**config.mk**
```make
export PLATFORM = asap7
export DESIGN_NAME = mem_port_arbiter
export DESIGN_NICKNAME = d
export VERILOG_FILES = /design/src/rtl/mem_arb_pkg.sv /design/src/rtl/arb_lat_counter.sv /design/src/rtl/mem_port_arbiter.sv
export SDC_FILE = /design/constraint.sdc
export NUM_CORES = 1
export LEC_CHECK = 0
export BUFFER_PORTS_ARGS = -buffer_cell BUFx2_ASAP7_75t_R
export CAP_MARGIN = 20
export CORE_UTILIZATION = 55
export CORNER = WC
export DETAILED_ROUTE_END_ITERATION = 8
export PLACE_DENSITY_LB_ADDON = 0.1
export SLEW_MARGIN = 20
export SYNTH_ARGS = -nofsm -noshare
export SYNTH_HDL_FRONTEND = slang
export SYNTH_SLANG_ARGS = --single-unit
```
**constraint.sdc**
```tcl
# times in ps, capacitances in fF
create_clock -name clk -period 750 [get_ports clk]
set_clock_uncertainty 5 [all_clocks]
set_input_delay 75 -clock clk [delete_from_list [all_inputs] [get_ports clk]]
set_output_delay 75 -clock clk [all_outputs]
set_load 2 [all_outputs]
```
**src/rtl/mem_arb_pkg.sv**
```systemverilog
// Shared types and default constants for the two-port memory arbiter.
package mem_arb_pkg;

  localparam int ADDR_W_DEF     = 12;
  localparam int DATA_W_DEF     = 16;
  localparam int MEM_LAT_DEF    = 1;
  localparam int MAX_DM_RUN_DEF = 3;

  // Wide enough for the largest legal latency load value (MEM_LAT-1 = 6).
  localparam int CNT_W = 3;

  typedef enum logic [1:0] {
    IDLE = 2'd0,
    BUSY = 2'd1,
    DONE = 2'd2
  } arb_state_e;

  typedef enum logic {
    OWN_IF = 1'b0,
    OWN_DM = 1'b1
  } arb_owner_e;

endpackage

```
**src/rtl/arb_lat_counter.sv**
```systemverilog
// Loadable down-counter that times the memory access window; zero marks the
// final cycle of the access.
module arb_lat_counter #(
  parameter int W = 3
) (
  input  logic         clk,
  input  logic         rst_n,
  input  logic         load,
  input  logic [W-1:0] load_val,
  input  logic         dec,
  output logic         zero
);

  logic [W-1:0] count_d;
  logic [W-1:0] count_q;

  // NOTE: count_d gets a default before any branch, so no path leaves it unassigned (no latch).
  always_comb begin
    count_d = count_q;
    if (load) begin
      count_d = load_val;
    end else if (dec && (count_q != '0)) begin
      count_d = count_q - W'(1);
    end
  end

  // NOTE: non-blocking assignments so every flop samples pre-edge values.
  always_ff @(posedge clk or negedge rst_n) begin
    if (!rst_n) begin
      count_q <= '0;
    end else begin
      count_q <= count_d;
    end
  end

  assign zero = (count_q == '0);

endmodule

```
**src/rtl/mem_port_arbiter.sv**
```systemverilog
// Arbitrates a fetch port and a data port onto one single-ported memory with a
// fixed access latency; data has priority, bounded by a starvation streak limit.
module mem_port_arbiter
  import mem_arb_pkg::*;
#(
  parameter int ADDR_W     = ADDR_W_DEF,
  parameter int DATA_W     = DATA_W_DEF,
  parameter int MEM_LAT    = MEM_LAT_DEF,
  parameter int MAX_DM_RUN = MAX_DM_RUN_DEF
) (
  input  logic              clk,
  input  logic              reset,
  input  logic              if_req,
  input  logic [ADDR_W-1:0] if_addr,
  output logic              if_done,
  output logic [DATA_W-1:0] if_rdata,
  input  logic              dm_req,
  input  logic              dm_we,
  input  logic [ADDR_W-1:0] dm_addr,
  input  logic [DATA_W-1:0] dm_wdata,
  output logic              dm_done,
  output logic [DATA_W-1:0] dm_rdata,
  output logic              mem_en,
  output logic              mem_rw,
  output logic [ADDR_W-1:0] mem_addr,
  output logic [DATA_W-1:0] mem_wdata,
  input  logic [DATA_W-1:0] mem_rdata
);

  localparam int STREAK_W = (MAX_DM_RUN < 1) ? 1 : $clog2(MAX_DM_RUN + 1);
  localparam logic [STREAK_W-1:0] STREAK_MAX = STREAK_W'(MAX_DM_RUN);
  localparam logic [CNT_W-1:0]    LAT_LOAD   = CNT_W'(MEM_LAT - 1);

  if ((MEM_LAT < 1) || (MEM_LAT > 7)) begin : g_bad_lat
    $error("mem_port_arbiter: MEM_LAT must be in 1..7");
  end

  arb_state_e            state_q, state_d;
  arb_owner_e            owner_q, owner_d;
  logic [ADDR_W-1:0]     addr_q, addr_d;
  logic                  we_q, we_d;
  logic [DATA_W-1:0]     wdata_q, wdata_d;
  logic [STREAK_W-1:0]   streak_q, streak_d;
  logic                  mask_q, mask_d;
  logic [DATA_W-1:0]     if_rdata_q, if_rdata_d;
  logic [DATA_W-1:0]     dm_rdata_q, dm_rdata_d;

  logic if_vld, dm_vld, fetch_forced;
  logic grant_if, grant_dm, cnt_zero, last_busy;

  // The requester that just completed sits out exactly one IDLE cycle.
  assign if_vld       = if_req && !(mask_q && (owner_q == OWN_IF));
  assign dm_vld       = dm_req && !(mask_q && (owner_q == OWN_DM));
  assign fetch_forced = if_vld && (streak_q == STREAK_MAX);
  assign grant_dm     = (state_q == IDLE) && dm_vld && !fetch_forced;
  assign grant_if     = (state_q == IDLE) && if_vld && !grant_dm;
  assign last_busy    = (state_q == BUSY) && cnt_zero;

  arb_lat_counter #(.W(CNT_W)) u_lat_cnt (
    .clk      (clk),
    .rst_n    (reset),
    .load     (grant_if || grant_dm),
    .load_val (LAT_LOAD),
    .dec      (state_q == BUSY),
    .zero     (cnt_zero)
  );

  always_ff @(posedge clk or negedge reset) begin
    if (!reset) begin
      state_q <= IDLE;
    end else begin
      state_q <= state_d;
    end
  end

  always_comb begin
    state_d = state_q;
    case (state_q)
      IDLE:    if (grant_if || grant_dm) state_d = BUSY;
      BUSY:    if (cnt_zero) state_d = DONE;
      DONE:    state_d = IDLE;
      default: state_d = IDLE;
    endcase
  end

  // Request latch, starvation streak and read-data capture.
  always_comb begin
    owner_d    = owner_q;
    addr_d     = addr_q;
    we_d       = we_q;
    wdata_d    = wdata_q;
    streak_d   = streak_q;
    if_rdata_d = if_rdata_q;
    dm_rdata_d = dm_rdata_q;
    mask_d     = (state_q == DONE);
    if (grant_dm) begin
      owner_d = OWN_DM;
      addr_d  = dm_addr;
      we_d    = dm_we;
      wdata_d = dm_wdata;
      if (if_req && (streak_q != STREAK_MAX)) begin
        streak_d = streak_q + STREAK_W'(1);
      end
    end else if (grant_if) begin
      owner_d  = OWN_IF;
      addr_d   = if_addr;
      we_d     = 1'b0;
      streak_d = '0;
    end
    if (last_busy && !we_q) begin
      if (owner_q == OWN_DM) begin
        dm_rdata_d = mem_rdata;
      end else begin
        if_rdata_d = mem_rdata;
      end
    end
  end

  always_ff @(posedge clk or negedge reset) begin
    if (!reset) begin
      owner_q    <= OWN_IF;
      addr_q     <= '0;
      we_q       <= 1'b0;
      wdata_q    <= '0;
      streak_q   <= '0;
      mask_q     <= 1'b0;
      if_rdata_q <= '0;
      dm_rdata_q <= '0;
    end else begin
      owner_q    <= owner_d;
      addr_q     <= addr_d;
      we_q       <= we_d;
      wdata_q    <= wdata_d;
      streak_q   <= streak_d;
      mask_q     <= mask_d;
      if_rdata_q <= if_rdata_d;
      dm_rdata_q <= dm_rdata_d;
    end
  end

  always_comb begin
    mem_en    = (state_q == BUSY);
    mem_rw    = (state_q == BUSY) && we_q;
    mem_addr  = addr_q;
    mem_wdata = wdata_q;
    if_done   = (state_q == DONE) && (owner_q == OWN_IF);
    dm_done   = (state_q == DONE) && (owner_q == OWN_DM);
    if_rdata  = if_rdata_q;
    dm_rdata  = dm_rdata_q;
  end

endmodule

```
==> metrics <==
worst-skew pair later-pin latency 95 ps; Filler Cells Inserted 491; Post-Synthesis Cell Area 51.8 um^2; final instance area 66.3 um^2; worst-case register-to-register setup slack 247 ps; startpoint-to-endpoint class of the critical path register to register; diode count 0; Via density 6.21; sequential cell area in the final layout 26.5 um^2; clock transition at the registers of the reported paths 54 ps; final routed DRC violation total 0; number of nets in the layout 612; Clock Power Share 11.0%; fraction of the mapped netlist area in compound gates 23.1%; post-layout min period 503 ps; logic gate share of total power 52.2%; mean post-synth cell area 0.149 um^2; total global routing track utilization 9.59%; maximum number of pins on one net before global-route repair 45; Setup Buffers After CTS 0; CTS Buffer Depth 2; clock tree from TritonCTS done; largest driver fanout on the critical path 24; reg-to-reg critical path startpoint u_lat_cnt.count_q[0]; post-layout util 72.5%; final estimated routing congestion in global placement 0.541; warning count from the yosys run 1; count of final setup violators 0; simple-gate share of the synthesized area 14.3%; initial drt markers 66; post-place setup slack 258 ps; final clock period utilization by the worst path 67.0%; Sw Share 37.0%; Power Density 7180 mW/mm^2; adder and majority gate portion of the synthesized area 0%; largest family of logic cells by synthesized area compound AO/OA/AOI/OAI gates; actual slew at the worst max-slew pin 219 ps; ports placed on the boundary 125; total of flip-flops plus latches after synthesis 70; static power due to leakage 579 nW; combined area of the multi-input logic cells 19.4 um^2; number of global-route vias before repair 3782; crit start category register; H-tree level count 3; share of post-route cells with drive strength above 1 45.3%; vias 3890; Floorplan Core Area 91.3 um^2; Maximum Capacitance Violations 0; die height 11.7 um; Worst Path Required 813 ps; Post-Place Cells 592; global-route wire length before repair 1710 um; result of the run finished clean; cells on worst reg2reg path 5; Final Non-Filler Cells 626; Port Buffers 124; number of CTS-inserted buffers 9; type of destination of the critical path register; internal portion of total power 0.299 mW; Highest Clock Rate 1.99 GHz; data arrival time of the worst path 566 ps; Area growth syn-to-layout 27.9%; worst-case setup margin in the final layout 247 ps; placed wire-length estimate after detailed placement 786 um; die span in x 11.7 um; Post-Synthesis Cells 347; most common cell after layout, fill and taps aside BUFx2_ASAP7_75t_R; setup repair after global routing missed its margin false; starting density of the core 56.7%; Worst R2R End dm_rdata[13]; max-slew violation count 0; top library cells by usage in the layout, fill and taps aside 156 x BUFx2_ASAP7_75t_R, 70 x INVx1_ASAP7_75t_R, 70 x DFFASRHQNx1_ASAP7_75t_R, 70 x TIEHIx1_ASAP7_75t_R, 64 x OA21x2_ASAP7_75t_R; Slew Limit Headroom 31.5%; sequential-to-total area share from yosys stat 51.2%; Worst VDD drop 2490 uV; number of hold-slack violations in the final timing report 0; Routed M2 length 355 um; Hold WC Path Type input pin to async pin; fraction of synthesized cell area in xor and xnor cells 0%; gr ovfl total 0; total net switching power 0.176 mW; Routed Wire Length 1080 um; average routed wire per standard cell 1.72 um; Sink Count 70; std cell rows 35; setup tns final 0 ps; wire length on M3 500 um; residual antenna-violating net count after detailed routing 0; sequential fraction of design power 36.8%; clock tree root driver cell BUFx2_ASAP7_75t_R; Die Area 137 um^2; 1st-pass router iterations 3; total M4 wirelength after detailed routing 151 um; placed inst area 63.5 um^2; Synth cell types 27
[sequential cells by signal (all words and copies together), names as in the netlist]
register and count:
dm_rdata 16, if_rdata 16, mask_q 1, mem_addr 12
mem_wdata 16, owner_q 1, state_q 2, streak_q 2
u_lat_cnt.count_q 3, we_q 1
[layout make-up]
type	instances	area share, %
flip-flops and latches	70	40.0
multi-input cells	183	29.2
repair buffers	147	16.2
inverters	70	4.62
tie cells	70	4.62
well taps	70	3.08
clock buffers	12	1.67
clock inverters	4	0.528
[timing repair]
item / in CTS / in global routing
gates resized for setup: 0 / 0
hold buffers: 11 / 7
hold endpoints to repair: 29 / 14
[cell usage after synthesis]
master                   count  area (um^2)
NOR2x1_ASAP7_75t_R           2        0.175
DFFASRHQNx1_ASAP7_75t_R     70         26.5
OR3x1_ASAP7_75t_R           16         1.40
NAND2x1_ASAP7_75t_R         34         2.97
OA21x2_ASAP7_75t_R          64         6.53
TIEHIx1_ASAP7_75t_R          1       0.0437
AOI211x1_ASAP7_75t_R         1        0.175
AND3x1_ASAP7_75t_R          16         1.40
BUFx3_ASAP7_75t_R            5        0.437
AOI21x1_ASAP7_75t_R          1        0.117
OR2x2_ASAP7_75t_R            1       0.0875
BUFx6f_ASAP7_75t_R           4        0.583
BUFx12f_ASAP7_75t_R          4         1.05
NAND3x1_ASAP7_75t_R          1        0.160
AO21x1_ASAP7_75t_R          14         1.22
OA211x2_ASAP7_75t_R          3        0.350
OR5x1_ASAP7_75t_R            2        0.233
INVx1_ASAP7_75t_R           70         3.06
AO22x1_ASAP7_75t_R           1        0.131
AO32x1_ASAP7_75t_R           2        0.233
AND2x2_ASAP7_75t_R           6        0.525
NAND2x2_ASAP7_75t_R          1        0.146
OA31x2_ASAP7_75t_R          12         2.62
AND4x1_ASAP7_75t_R           3        0.306
OAI21x1_ASAP7_75t_R          1        0.117
AO211x2_ASAP7_75t_R          2        0.467
BUFx2_ASAP7_75t_R           10        0.729
[kinds of logic (layout without fill, tap and decap cells)]
kind of cell,after synthesis,after routing
flops,70,70
simple gates,82,82
other cells,1,70
compound gates,101,101
buf+inv,93,233
[worst max-delay path, stage by stage, from the launching register on]
cell and delay (ps):
DFFASRHQNx1_ASAP7_75t_R 137, NAND3x1_ASAP7_75t_R 34, OR5x1_ASAP7_75t_R 121, BUFx2_ASAP7_75t_R 101, NAND2x1_ASAP7_75t_R 35, OA21x2_ASAP7_75t_R 37
[how the worst max path moves through the flow]
stage	from	to	slack (ps)	depth (start not counted)
2_1_floorplan	owner_q	mem_addr[10]	369	5
3_3_place_gp	u_lat_cnt.count_q[0]	dm_rdata[10]	266	5
3_5_place_dp	u_lat_cnt.count_q[0]	dm_rdata[13]	258	5
4_1_cts	u_lat_cnt.count_q[0]	dm_rdata[13]	247	5
5_1_grt	u_lat_cnt.count_q[0]	dm_rdata[13]	228	5
6_report	u_lat_cnt.count_q[0]	dm_rdata[13]	247	5
[per-layer routing]
metal	GRT usage, %	up-vias	part of all wire (%)
M1	-	1457	-
M3	18.7	277	46
M2	20.1	2082	33
M4	4.47	74	14
M5	4.20	0	6.6
M6	0	0	0
M7	0	-	0
[stage by stage]
| stage | power [mW] | hold WS, ps |
|---|---|---|
| after CTS | 0.477 | 0.505 |
| final | 0.476 | 16.0 |
| after global routing | 0.496 | 10.8 |
| after floorplan | 0.373 | 41.8 |
| after detailed placement | 0.425 | 97.7 |
| after global placement | 0.422 | 97.6 |
[power groups by stage]
stage          Clock (mW)  Sequential (mW)  Combinational (mW)
4_1_cts            0.0525            0.175               0.249
3_3_place_gp            0            0.177               0.245
5_1_grt            0.0559            0.178               0.262
2_1_floorplan           0            0.175               0.199
3_5_place_dp            0            0.178               0.247
6_report           0.0521            0.175               0.249
(Power assumes the default switching activity.)
